File: config.mk
export PLATFORM = ihp-sg13g2
export DESIGN_NAME = wb_trace_unit
export DESIGN_NICKNAME = d
export VERILOG_FILES = /design/src/rtl/wb_trace_unit.sv
export SDC_FILE = /design/constraint.sdc
export NUM_CORES = 1
export LEC_CHECK = 0
export BUFFER_PORTS_ARGS = -buffer_cell sg13g2_buf_2
export CAP_MARGIN = 20
export CORE_UTILIZATION = 24
export DETAILED_ROUTE_END_ITERATION = 6
export GPL_TIMING_DRIVEN = 1
export MAX_ROUTING_LAYER = Metal4
export PLACE_DENSITY = 0.44
export SETUP_SLACK_MARGIN = 0.3
export SYNTH_ARGS = -nofsm -noshare
export SYNTH_HDL_FRONTEND = slang
export SYNTH_SLANG_ARGS = --single-unit
File: constraint.sdc
create_clock -name clk -period 4.1 [get_ports clk]
set_input_delay 0.82 -clock clk [delete_from_list [all_inputs] [get_ports clk]]
set_output_delay 0.82 -clock clk [all_outputs]
set_load 0.02 [all_outputs]
File: src/rtl/wb_trace_unit.sv
// Write-back trace producer: captures register-file write-back events into a
// first-word-fall-through FIFO and streams them out over valid/ready.
module wb_trace_unit #(
    parameter int DEPTH  = 8,
    parameter int DROP_W = 8
) (
    input  logic                     clk,
    input  logic                     reset,
    input  logic                     trace_en,
    input  logic [1:0]               wb_reg_write,
    input  logic [3:0]               wb_dest,
    input  logic [15:0]              wb_data,
    input  logic [15:0]              wb_r0_data,
    input  logic [15:0]              wb_pc,
    output logic                     trace_valid,
    input  logic                     trace_ready,
    output logic [35:0]              trace_data,
    output logic [$clog2(DEPTH):0]   trace_count,
    output logic                     overflow,
    output logic [DROP_W-1:0]        dropped,
    input  logic                     clr_ovf
);
    localparam int AW = $clog2(DEPTH);
    localparam int CW = AW + 1;

    typedef struct packed {
        logic [15:0] pc;
        logic [3:0]  dest;
        logic [15:0] data;
    } trace_ent_t;

    trace_ent_t           mem_q [DEPTH];
    trace_ent_t           last_q, last_d, ent_a, ent_b;
    logic [AW-1:0]        wr_ptr_q, wr_ptr_d, rd_ptr_q, rd_ptr_d, wr_b_ptr;
    logic [CW-1:0]        count_q, count_d;
    logic                 ovf_q, ovf_d;
    logic [DROP_W-1:0]    drop_q, drop_d, drop_base;
    logic [DROP_W+1:0]    drop_sum;
    logic [CW:0]          space;
    logic [1:0]           n_drop;
    logic                 pop, ev_a, ev_b, push_a, push_b;

    always_comb begin
        ent_a     = '{pc: wb_pc, dest: wb_dest, data: wb_data};
        ent_b     = '{pc: wb_pc, dest: 4'h0,    data: wb_r0_data};
        pop       = (count_q != '0) && trace_ready;
        // A pop this cycle frees its slot before the pushes are placed.
        space     = (CW+1)'(DEPTH) - {1'b0, count_q} + (CW+1)'(pop);
        ev_a      = trace_en & wb_reg_write[0];
        ev_b      = trace_en & wb_reg_write[1];
        push_a    = ev_a && (space != '0);
        push_b    = ev_b && (space > (CW+1)'(push_a));
        n_drop    = 2'(ev_a & ~push_a) + 2'(ev_b & ~push_b);
        wr_b_ptr  = wr_ptr_q + AW'(push_a);
        wr_ptr_d  = wr_ptr_q + AW'(push_a) + AW'(push_b);
        rd_ptr_d  = rd_ptr_q + AW'(pop);
        count_d   = count_q + CW'(push_a) + CW'(push_b) - CW'(pop);
        last_d    = pop ? mem_q[rd_ptr_q] : last_q;
        // Clear is applied first so a same-cycle drop restarts the count from zero.
        drop_base = clr_ovf ? '0 : drop_q;
        drop_sum  = {2'b00, drop_base} + {{DROP_W{1'b0}}, n_drop};
        drop_d    = (drop_sum[DROP_W+1:DROP_W] != 2'b00) ? '1 : drop_sum[DROP_W-1:0];
        ovf_d     = (n_drop != 2'd0) | (ovf_q & ~clr_ovf);
    end

    always_ff @(posedge clk or posedge reset) begin
        if (reset) begin
            wr_ptr_q <= '0;
            rd_ptr_q <= '0;
            count_q  <= '0;
            last_q   <= '0;
            ovf_q    <= 1'b0;
            drop_q   <= '0;
        end else begin
            wr_ptr_q <= wr_ptr_d;
            rd_ptr_q <= rd_ptr_d;
            count_q  <= count_d;
            last_q   <= last_d;
            ovf_q    <= ovf_d;
            drop_q   <= drop_d;
        end
    end

    // Storage needs no reset: occupancy gates every read of it.
    always_ff @(posedge clk) begin
        if (push_a) mem_q[wr_ptr_q] <= ent_a;
        if (push_b) mem_q[wr_b_ptr] <= ent_b;
    end

    assign trace_valid = (count_q != '0);
    assign trace_data  = trace_valid ? mem_q[rd_ptr_q] : last_q;
    assign trace_count = count_q;
    assign overflow    = ovf_q;
    assign dropped     = drop_q;
endmodule

* Word-level counts from Yosys, hierarchy flattened
Memories as Yosys holds them, arrays and structs flattened.
Cells that the tools add are included.
** Word-level totals
- Register bits :: 55
- Bits in latches :: 0
- Bits in writable memories :: 288
- Memory bits (read-only) :: 0
- Input bits :: 59
- Output and inout port bits :: 50
- Word-level logic and storage cells :: 43
- Memories kept :: 1
** Memories
- mem_q :: depth 8, width 36, read ports 1, clocked after Yosys merged registers in 0, wr ports 2, RTL line 32 : trace_ent_t mem_q [DEPTH];
** Operators by class
- $add $sub $neg :: 10
- $mul :: 0
- Div/mod/pow operators :: 0
- Magnitude comparators :: 1
- Equality and inequality tests :: 0
- Shifts and indexed selects :: 0
- Mux-type cells :: 7
- Bitwise operators :: 9
- Reduce and logical (&&, ||, !) cells :: 7
** Operators with widths (number)
- $mux W36 :: 1
- $mux W8 :: 2
- $add A3 B1 Y3 :: 3
- $add A8 B2 Y9 :: 1
- $add A4 B1 Y4 :: 2
- $add A5 B1 Y5 :: 1
- $gt A5 B1 Y1 :: 1
- $reduce_bool A5 Y1 :: 1
- $sub A4 B4 Y5 const A :: 1
- $and A1 B2 Y2 :: 2
- $mux W1 :: 4
- $not A1 Y2 :: 2
- $reduce_bool A2 Y1 :: 2
- $reduce_bool A4 Y1 :: 1
- $sub A4 B1 Y4 :: 1
- $and A1 B1 Y1 :: 3
- $logic_and A1 B1 Y1 :: 3
- $add A2 B2 Y2 :: 1
- $not A1 Y1 :: 1
- $or A1 B1 Y1 :: 1

* Longest topological paths before layout
Gate-level depths: netlist (run 1).
- Depth in word-level cells :: 13
- Mapped depth :: 13
- Depth with buffers taken out :: 6

* Least setup slack after synthesis (run 1)
Ideal clock, no wire load.
- Kind :: input to register
- Start point :: input trace_ready
- End point :: memory mem_q[1][22] in the netlist's numbering
- Setup time :: 0.122 ns
- Arrival time :: 2.127 ns
- Data required time :: 3.978 ns
- Slack :: 1.851 ns
- Cell stages on the path :: 12
- Buffers on the path :: 6
- Path through :: buf_8 xnor2_1 nand3_1 buf_4 a221oi_1 buf_4 or4_1 buf_8 nor2b_2 buf_8 buf_16 mux2_1
** RTL lines
- start: declaration :: RTL line 16 : input logic trace_ready,
- end: declaration :: RTL line 32

* Worst setup path in the final report (run 1)
- Start point :: register count_q[2] (netlist: trace_count[2])
- End point :: output trace_data[28]
** Between the ends
- Word-level cells in the longest chain between the ends :: 2
** RTL lines
- start: declaration :: RTL line 35 : logic [CW-1:0] count_q, count_d;
- start signal: assignment :: RTL line 77 : count_q <= count_d;
- $reduce_bool A4 Y1 :: RTL line 90 : assign trace_valid = (count_q != '0);
- $mux W36 :: RTL line 91 : assign trace_data = trace_valid ? mem_q[rd_ptr_q] : last_q;
- end: declaration :: RTL line 17 : output logic [35:0] trace_data,
No other way between the ends.

==> results of run 1 <==
metrics by stage:
stage	setup WS [ps]	hold WS, ps
final	1220	289
after global routing	999	314
after floorplan	1850	275
after CTS	1140	293
after global placement	988	282
after detailed placement	923	285
flip-flops by register name, summed over array words and instances, names as in the netlist:
| register | count |
|---|---|
| mem_q | 288 |
| last_q | 36 |
| dropped | 8 |
| trace_count | 4 |
| rd_ptr_q | 3 |
| wr_ptr_q | 3 |
| overflow | 1 |
metal layers:
metal   GRT usage  vias to the layer above  routed length (µm)  share of wire
Metal1          -                     6394                   -              -
Metal2      0.133                     5715               37100           0.51
Metal3      0.102                      189               34500           0.47
Metal4    0.00137                        0                1340          0.018
Metal5          -                        -                   0              0
cell type report:
type | count | area [µm²]
clock buffers | 57 | 2590
inverters | 57 | 310
fillers | 8781 | 95700
flip-flops and latches | 343 | 16800
repair buffers | 246 | 2020
clock inverters | 1 | 5.44
multi-input cells | 1004 | 13400
tie cells | 288 | 2090
worst reg2reg max path, stage delays in order, from the launching register on:
cell	delay, ps
dfrbpq_1	240
nor2_1	270
nand3_1	340
a221oi_1	440
or4_1	260
nor2b_2	230
buf_1	190
buf_1	280
mux2_1	220
cell usage in the layout (no fill, tap or decap), types with 25 or more instances in the layout:
master and count:
nand3_1 72, tiehi 288, a21o_1 66, o21ai_1 112
buf_1 125, mux2_1 238, nand2_1 245, buf_2 119
a21oi_1 37, a22oi_1 35, mux4_1 72, buf_16 57
nand2b_1 25, inv_1 58, dfrbpq_1 343
cells by family (layout without fill, tap and decap cells):
kind of cell | after synthesis | count (layout) | share of synthesized area
compound gates | 259 | 259 | 0.0837
mux | 310 | 310 | 0.219
flops | 343 | 343 | 0.521
xor+xnor | 14 | 14 | 0.00630
other cells | 1 | 288 | 0.000225
simple gates | 421 | 421 | 0.106
buf+inv | 258 | 361 | 0.0643
power by group through the flow:
stage	clock, mW	combinational, mW	sequential [mW]
final	3.09	4.67	7.21
after floorplan	0	3.60	7.03
after global routing	3.27	5.12	7.34
after CTS	3.14	4.78	7.23
after detailed placement	0	4.77	7.26
after global placement	0	4.73	7.24
final timing paths:
path / start / to / slack [ps] / depth (start not counted)
min in group asynchronous: reset / last_q[18] / 1020 / 2
setup / recovery: trace_count[2] / trace_data[28] / 1220 / 6
hold reg to reg: overflow / overflow / 290 / 2
setup reg to reg: trace_count[2] / mem_q[1][28] / 1510 / 8
max in group asynchronous: reset / last_q[9] / 2390 / 4
hold / removal: overflow / overflow / 290 / 2
==> key figures, run 1 <==
Outcome
  – Status: completed

Floorplanning
  – Die ar.: 161000 µm²
  – Tap Cells: 0
  – Core area: around 130000 µm²
  – Floorplan row count: 96
  – Io pins: 109
  – Initial core utilization: 0.243
  – Die height: 402 µm
  – Die Wd: 402 µm

STA
  – Final-report max-slew violation count: 0
  – Setup TNS: 0 ps
  – RSZ-0062 raised after global routing: no
  – Count of final setup violators: 0
  – Fin crit share: 0.703
  – Clock period minus worst slack: 2880 ps
  – Max-fanout violation count: 0
  – Slew HR: 0.581
  – Setup Skew: 9.23 ps
  – Worst slew pin tran: ~1100 ps
  – Fmax: around 350 MHz
  – Fin. Hold Viols: 0

Logic synthesis
  – Synth top area share: 0.521
  – Post-Synthesis Cells: 1606
  – Cell area after synthesis: 32300 µm²
  – Synth top cells by count: dfrbpq_1 (343), nand2_1 (245), mux2_1 (238)
  – Synth top area cells: dfrbpq_1 (52%), mux2_1 (13%), mux4_1 (8.5%)
  – Fraction of the yosys area taken by sequential cells: 0.521
  – Warnings, synthesis: 1
  – Avg Cell Area, Syn: roughly 20 µm²
  – Cell accounting for the most synthesized area: dfrbpq_1
  – Top FF cell, synth: dfrbpq_1
  – Yosys cell types: 36
  – #FFs+latches synth: 343
  – Cell with the most instances after synthesis: dfrbpq_1

Pwr
  – Pwr Total: 15.0 mW
  – Clock power frac: 0.206
  – Internal: 11.2 mW
  – LEAKAGE: 6190 nW
  – Switch Pwr: roughly 3.7 mW
  – Sw Ratio: 0.250
  – Pwr dens: 402 nW/µm²
  – Peak VDD IR: 11.0 mV
  – Sequential Power Share: 0.482
  – Combinational Power Share: 0.312

Placed design
  – Post-Place Cells: 1938
  – Number of input and output port buffers inserted: 108
  – DP HPWL: 54.9 mm
  – Dpl cell area: roughly 35000 µm²
  – Final Wtd Congestion: 0.594

Clock network
  – Clock-pin slew on the worst setup and hold paths: 20 ps
  – CTS Hold Buffers Added: 0
  – Post-CTS Setup Bufs: 0
  – TritonCTS clock tree: done
  – CTS Root Buffer Type: buf_16
  – Clock Path Buffers: 3
  – CTS resizes: 0
  – CTS sink cnt: 343
  – Clk Latency, worst-skew pair: 290 ps
  – Cts bufs inserted: 52
  – H-tree depth: 3

Detailed routing
  – DRC: 0
  – First-pass DRT Iterations: 5
  – Wire per inst: 36.6 µm
  – Vias: 12298
  – Antenna-violating nets left: 0
  – Vias per cell: 6.16
  – Final wirelength: approximately 73 mm
  – Iteration-0 DRC Markers: 602

Critical path
  – Crit-path leading delay family: buffers and inverters
  – CP peak stage delay: 400 ps
  – Crit start category: register
  – Most used cell, CP: buf_1
  – CP max stage cell: inv_1
  – Worst setup EP type: output port
  – WP data required: roughly 3300 ps
  – Critical Path Fanout Max: 8
  – Crit-path cells: nor4_1 > inv_1 > buf_1 > buf_1 > mux2_1 > buf_2
  – CP Data Arrival Time: 2060 ps
  – Buf/Inv on CP: 4
  – Crit Path Class: register to output port

Global routing
  – Largest net degree at the start of global routing: 9
  – First-pass GRT wire length: 106 mm
  – Grt total ovfl: 0
  – Overall global routing resource usage: 0.0803
  – Initial antenna violation count: 0
  – Vias in the first global route: between 10000 and 15000

Final layout
  – N_diodes: 0
  – Area grow syn2layout: 15.3%
  – Nets: a little over 2000
  – Final core occ: 0.280
  – Final cell count without fillers: between 1500 and 2000
  – Layout cell share with drive strength beyond 1: 0.0922
  – Design area: 37200 µm²

Flow run
  – Max_cap viols: 0

Min path
  – Hold crit path type: register to register
No activity file was read; power rests on OpenSTA's default activity.
==> run 2, diff against run 1 <==
--- a/config.mk
+++ b/config.mk
@@ -5,6 +5,7 @@
 export SDC_FILE = /design/constraint.sdc
 export NUM_CORES = 1
 export LEC_CHECK = 0
+export ABC_AREA = 1
 export BUFFER_PORTS_ARGS = -buffer_cell sg13g2_buf_2
 export CAP_MARGIN = 20
 export CORE_UTILIZATION = 24
==> constraint.sdc (replaced) <==
create_clock -name clk -period 2.96 [get_ports clk]
set_input_delay 0.592 -clock clk [delete_from_list [all_inputs] [get_ports clk]]
set_output_delay 0.592 -clock clk [all_outputs]
set_load 0.02 [all_outputs]
==> run 2 against run 1 <==
Global-route usage is 0.68 points higher. Synthesized area is 2.0% lower. Core utilization is 0.35 points higher. Setup slack worse by 700 ps. Critical path type unchanged. Largest cell class unchanged. Largest power group unchanged. Highest routed layer unchanged.
==> key figures, run 2 <==
Min path
  – Hold crit path type: register to register
  – Min-delay src: overflow
  – Hold Crit Endpoint: overflow
  – WHS Path Cells: 2

Floorplanning
  – Floorplan row count: 95
  – Core area: around 130000 µm²
  – Io pins: 109
  – Tap Cells: 0
  – Die ar.: 158000 µm²
  – Die height: 398 µm
  – Die Wd: 398 µm
  – Initial core utilization: 0.243

STA
  – Final-report max-slew violation count: 0
  – Worst slew pin tran: 469 ps
  – Worst hold slack: 288 ps
  – Fin. Hold Viols: 0
  – Count of final setup violators: 0
  – Setup Skew: around 10 ps
  – RSZ-0062 raised after global routing: no
  – Fin crit share: 0.823
  – Clock period minus worst slack: about 2400 ps
  – Setup TNS: 0 ps
  – Max-fanout violation count: 0
  – Slew HR: 0.813
  – Fmax: 410 MHz

Critical path
  – R2r endpoint: mem_q[5][2]
  – Worst setup EP type: output port
  – Crit start category: register
  – WP data required: 2370 ps
  – CP Data Arrival Time: about 1800 ps
  – R2R Setup Slk: 580 ps
  – R2r worst-path depth: 12
  – Critical Path Fanout Max: 8
  – Crit Path Class: register to output port
  – Reg-to-reg startpoint: trace_count[1]

Logic synthesis
  – Post-Synthesis Cells: 2000
  – Top FF cell, synth: dfrbpq_1
  – Fraction of the yosys area taken by sequential cells: 0.531
  – Cell with the most instances after synthesis: o21ai_1
  – Synth top area cells: dfrbpq_1 (53%), o21ai_1 (11%), a21oi_1 (7.0%)
  – Warnings, synthesis: 1
  – Avg Cell Area, Syn: 15.8 µm²
  – Cell accounting for the most synthesized area: dfrbpq_1
  – #FFs+latches synth: 343
  – Synth top cells by count: o21ai_1 (378), dfrbpq_1 (343), a21oi_1 (245)
  – Yosys cell types: 28
  – Cell area after synthesis: between 30000 and 40000 µm²
  – Synth top area share: 0.531

Global routing
  – Overall global routing resource usage: 0.0871
  – Initial antenna violation count: 0
  – First-pass GRT wire length: between 100 and 150 mm
  – Vias in the first global route: 15192
  – Largest net degree at the start of global routing: 9
  – Grt total ovfl: 0

Clock network
  – H-tree depth: 3
  – CTS Hold Buffers Added: 0
  – Cts bufs inserted: 52
  – Clock Path Buffers: 3
  – CTS Root Buffer Type: buf_16
  – CTS sink cnt: 343
  – Clk Latency, worst-skew pair: ~290 ps
  – Clock-pin slew on the worst setup and hold paths: 30 ps
  – TritonCTS clock tree: done

Final layout
  – Number of flip-flops in the largest register: ~290
  – Nets: 2497
  – Area grow syn2layout: 16.6%
  – Largest register by flop count: mem_q
  – Reg area: between 15000 and 20000 µm²
  – Multi-input gate area: 11400 µm²
  – Fill cells: 8818
  – Final cell count without fillers: 2442
  – Design area: 36900 µm²
  – N_diodes: 0
  – Layout cell share with drive strength beyond 1: 0.101
  – Commonest non-fill, non-tap cell in the layout: o21ai_1
  – Most frequent cells in the layout: o21ai_1 (378), dfrbpq_1 (341), tiehi (288)

Pwr
  – Pwr Total: about 20 mW
  – Peak VDD IR: ~6.7 mV
  – Pwr dens: ~550 nW/µm²
  – LEAKAGE: 5990 nW

Outcome
  – Status: completed

Detailed routing
  – Vias per cell: 5.87
  – Detail Route Metal4 WL: 1.42 mm
  – Final wirelength: 77.7 mm
  – DRC: 0
  – Antenna-violating nets left: 0
  – First-pass DRT Iterations: 4
  – Wire per inst: 31.8 µm
  – Vias: 14327
  – Iteration-0 DRC Markers: 613
  – Metal2 WL: 38.4 mm
  – Metal3 wire len: ~38 mm

Flow run
  – Max_cap viols: 0

Placed design
  – Dpl cell area: 34200 µm²
  – DP HPWL: around 59 mm
  – Final Wtd Congestion: 0.594
  – Post-Place Cells: 2383
  – Number of input and output port buffers inserted: 108
==> run 2: cell count changes after synthesis, moves of 19 or more <==
cell | previous run | this run
buf_2 | 44 | 25
a21o_1 | 66 | 1
a22oi_1 | 35 | 129
a21oi_1 | 37 | 245
nor2_1 | 18 | 96
inv_1 | 57 | 232
mux2_1 | 238 | 64
o21ai_1 | 112 | 378
nand2_1 | 245 | 175
mux4_1 | 72 | 0
nand3_1 | 72 | 49
==> run 2: worst max path at each step <==
stage | start | endpoint | depth (start not counted)
floorplan | trace_ready | mem_q[0][21] | 14
global route | rd_ptr_q[2] | trace_data[2] | 10
global placement | trace_ready | mem_q[5][24] | 13
detailed placement | trace_ready | mem_q[5][24] | 13
finish | rd_ptr_q[2] | trace_data[2] | 10
CTS | rd_ptr_q[2] | trace_data[10] | 11
==> run 2: worst max-delay path, stage by stage, from the launching register on <==
cell	delay, ps
dfrbpq_2	230
inv_2	140
buf_2	170
buf_2	150
buf_1	160
a21oi_1	100
o21ai_1	70
nand3_1	100
o21ai_1	140
a21oi_1	170
buf_2	140
==> run 2: where the power goes <==
part,switching (mW),internal [mW]
logic,3.83,2.24
registers,0.637,9.33
clock network,1.48,2.80
total,5.95,14.4
==> run 2: per-layer routing <==
layer	global-route usage	up-vias	part of all wire
Metal3	0.113	202	0.49
Metal4	0.000529	0	0.018
Metal1	-	7545	-
Metal5	-	-	0
Metal2	0.141	6580	0.49
==> run 2: stage by stage <==
stage / util / worst slack [ps]
4_1_cts: 0.283 / 219
2_1_floorplan: - / 1010
5_1_grt: 0.283 / 303
6_report: 0.283 / 523
3_3_place_gp: 0.263 / 309
3_5_place_dp: 0.263 / 256
==> run 2: area by class of cell <==
type	instances	share of cell area
clock buffers	57	0.0701
clock inverters	1	0.000148
multi-input cells	1204	0.310
tie cells	288	0.0567
repair buffers	311	0.0715
inverters	238	0.0356
flip-flops and latches	343	0.456
==> run 2: timing repair <==
item,4_1_cts,5_1_grt
hold endpoints to repair,0,0
endpoints found under the setup margin,26,26
setup buffers,1,0
gates resized for setup,6,13
cloned,0,0
pin swaps,1,0
==> run 2: cell families after synthesis <==
kind of cell / synth area share
AOI/OAI and AO/OA: 0.224
buffers and inverters: 0.107
and+or+nand+nor: 0.0923
DFF: 0.531
muxes: 0.0367
xor gates and xnor gates: 0.00826
other: 0.000230
==> run 3, diff against run 2 <==
--- a/config.mk
+++ b/config.mk
@@ -12,7 +12,7 @@
 export DETAILED_ROUTE_END_ITERATION = 6
 export GPL_TIMING_DRIVEN = 1
 export MAX_ROUTING_LAYER = Metal4
-export PLACE_DENSITY = 0.44
+export PLACE_DENSITY = 0.45
 export SETUP_SLACK_MARGIN = 0.3
 export SYNTH_ARGS = -nofsm -noshare
 export SYNTH_HDL_FRONTEND = slang
==> constraint.sdc (replaced) <==
create_clock -name clk -period 2 [get_ports clk]
set_input_delay 0.4 -clock clk [delete_from_list [all_inputs] [get_ports clk]]
set_output_delay 0.4 -clock clk [all_outputs]
set_load 0.02 [all_outputs]
==> run 3 against run 2 <==
Clock power grew 48%. Sequential power rose by 47%. Clock-buffer cell count unchanged. Critical path type is now register to register. Highest routed layer unchanged.
==> key figures, run 3 (synthesis results as in run 2) <==
Outcome
  – Status: completed

Global routing
  – First-pass GRT wire length: 120 mm
  – Largest net degree at the start of global routing: 9
  – Vias in the first global route: around 16000
  – Initial antenna violation count: 0
  – Grt total ovfl: 0
  – Overall global routing resource usage: 0.0899

Detailed routing
  – Iteration-0 DRC Markers: 734
  – Vias: between 15000 and 20000
  – Wire per inst: 29.4 µm
  – Antenna-violating nets left: 0
  – First-pass DRT Iterations: 4
  – Metal2 WL: 41.8 mm
  – Metal3 wire len: between 30 and 40 mm
  – Final wirelength: 81.7 mm
  – Detail Route Metal4 WL: 1.76 mm
  – Vias per cell: 5.62
  – DRC: 0

STA
  – Final-report max-slew violation count: 0
  – Slack of the critical path: 6.34 ps
  – Slew HR: 0.894
  – Setup Skew: ~8.7 ps
  – Count of final setup violators: 0
  – Worst slew pin tran: between 200 and 300 ps
  – Clock period minus worst slack: 1990 ps
  – Fmax: 502 MHz
  – Worst hold slack: 294 ps
  – RSZ-0062 raised after global routing: yes
  – Fin crit share: 0.997
  – Fin. Hold Viols: 0
  – Setup TNS: 0 ps
  – Max-fanout violation count: 0

Final layout
  – N_diodes: 0
  – Number of flip-flops in the largest register: 288
  – Most frequent cells in the layout: o21ai_1 (378), dfrbpq_1 (337), tiehi (288)
  – Layout cell share with drive strength beyond 1: 0.225
  – Area grow syn2layout: 41.6%
  – Commonest non-fill, non-tap cell in the layout: o21ai_1
  – Nets: 2832
  – Largest register by flop count: mem_q

Floorplanning
  – Floorplan row count: 95
  – Die Wd: 398 µm
  – Core area: 130000 µm²
  – Io pins: about 110
  – Die ar.: around 160000 µm²
  – Initial core utilization: 0.243
  – Die height: a little under 400 µm
  – Tap Cells: 0

Critical path
  – Crit-path leading delay family: buffers and inverters
  – CP Data Arrival Time: 2160 ps
  – Worst setup path endpoint: last_q[17]
  – WP data required: 2160 ps
  – CP peak stage delay: 230 ps
  – Crit start category: register
  – WP depth: 22
  – Reg-to-reg startpoint: rd_ptr_q[2]
  – Launch point of the worst path: rd_ptr_q[2]
  – Critical Path Fanout Max: 6
  – CP max stage cell: dfrbpq_2
  – Most used cell, CP: buf_1
  – R2r endpoint: last_q[17]
  – R2r worst-path depth: 22
  – Crit-path cells: inv_4 > buf_16 > buf_16 > buf_16 > buf_1 > o21ai_1 > o21ai_1 > o21ai_1 > buf_1 > buf_1 > buf_1 > buf_1 > buf_1 > buf_1 > buf_1 > buf_1 > buf_1 > buf_1 > buf_1 > buf_1 > buf_2 > a21oi_2
  – Crit Path Class: register to register
  – Buf/Inv on CP: 18
  – R2R Setup Slk: approximately 6.3 ps
  – Worst setup EP type: register

Clock network
  – CTS sink cnt: 343
  – Clk Latency, worst-skew pair: 290 ps
  – Clock Path Buffers: 3
  – Cts bufs inserted: 52
  – CTS Hold Buffers Added: 0
  – H-tree depth: 3
  – CTS Root Buffer Type: buf_16
  – TritonCTS clock tree: done
  – Clock-pin slew on the worst setup and hold paths: 20 ps

Min path
  – Hold crit path type: register to register

Placed design
  – DP HPWL: ~60 mm
  – Number of input and output port buffers inserted: 108
  – Place WS: -57.2 ps
  – Final Wtd Congestion: ~0.58

Flow run
  – Max_cap viols: 0

Pwr
  – Pwr Total: 35.5 mW
  – Pwr dens: 792 nW/µm²
  – Clock power frac: 0.179
  – Combinational Power Share: 0.406
  – Internal: 25.4 mW
  – Sequential Power Share: 0.416
  – Sw Ratio: 0.282
  – Switch Pwr: 10.0 mW
  – Peak VDD IR: 12.7 mV
  – LEAKAGE: 5700 nW
## run 3: worst min path at each step
stage / from / to / slack [ps] / cells after the start
floorplan: mem_q[2][16] / mem_q[2][16] / 270 / 2
global placement: mem_q[0][19] / mem_q[0][19] / 290 / 2
detailed placement: mem_q[1][17] / mem_q[1][17] / 290 / 2
CTS: clr_ovf / dropped[7] / 270 / 2
global route: clr_ovf / dropped[7] / 270 / 2
finish: mem_q[6][18] / mem_q[6][18] / 290 / 2
## run 3: power by group through the flow
stage / registers [mW] / logic [mW] / clock network [mW]
global route: 15.0 / 15.8 / 6.67
detailed placement: 14.8 / 9.77 / 0
floorplan: 14.5 / 6.28 / 0
finish: 14.7 / 14.4 / 6.33
global placement: 14.8 / 9.68 / 0
CTS: 14.7 / 12.4 / 6.41
## run 3: per-stage QoR
stage | std cells | utilization | area, µm²
2_1_floorplan | 2287 | - | 33800
3_3_place_gp | 2465 | 0.274 | 35600
3_5_place_dp | 2465 | 0.274 | 35600
4_1_cts | 2695 | 0.316 | 41200
5_1_grt | 2777 | 0.344 | 44800
6_report | 2777 | 0.344 | 44800
## run 3: layout make-up
class,instances,area [µm²]
Fill cell,8349,85400
Timing Repair Buffer,646,10000
Multi-Input combinational cell,1204,11900
Clock buffer,57,2590
Clock inverter,1,5.44
Tie cell,288,2090
Sequential cell,343,16800
Inverter,238,1390
## run 3: per-layer routing
metal   track usage  vias up  part of all wire
Metal1            -     8234                 -
Metal2        0.152     7094              0.51
Metal3        0.111      269              0.47
Metal4      0.00106        0             0.022
Metal5            -        -                 0
## run 3: worst min-delay path, cell delays in order (launching register included)
cell and delay [ps]:
dfrbpq_1 170, nand2_1 40, a21oi_1 50
## run 3: repair_timing
item                                    4_1_cts  5_1_grt
setup buffers                               172       82
endpoints found under the setup margin      328      339
gates resized for setup                     235      334
pin swaps                                    90      116
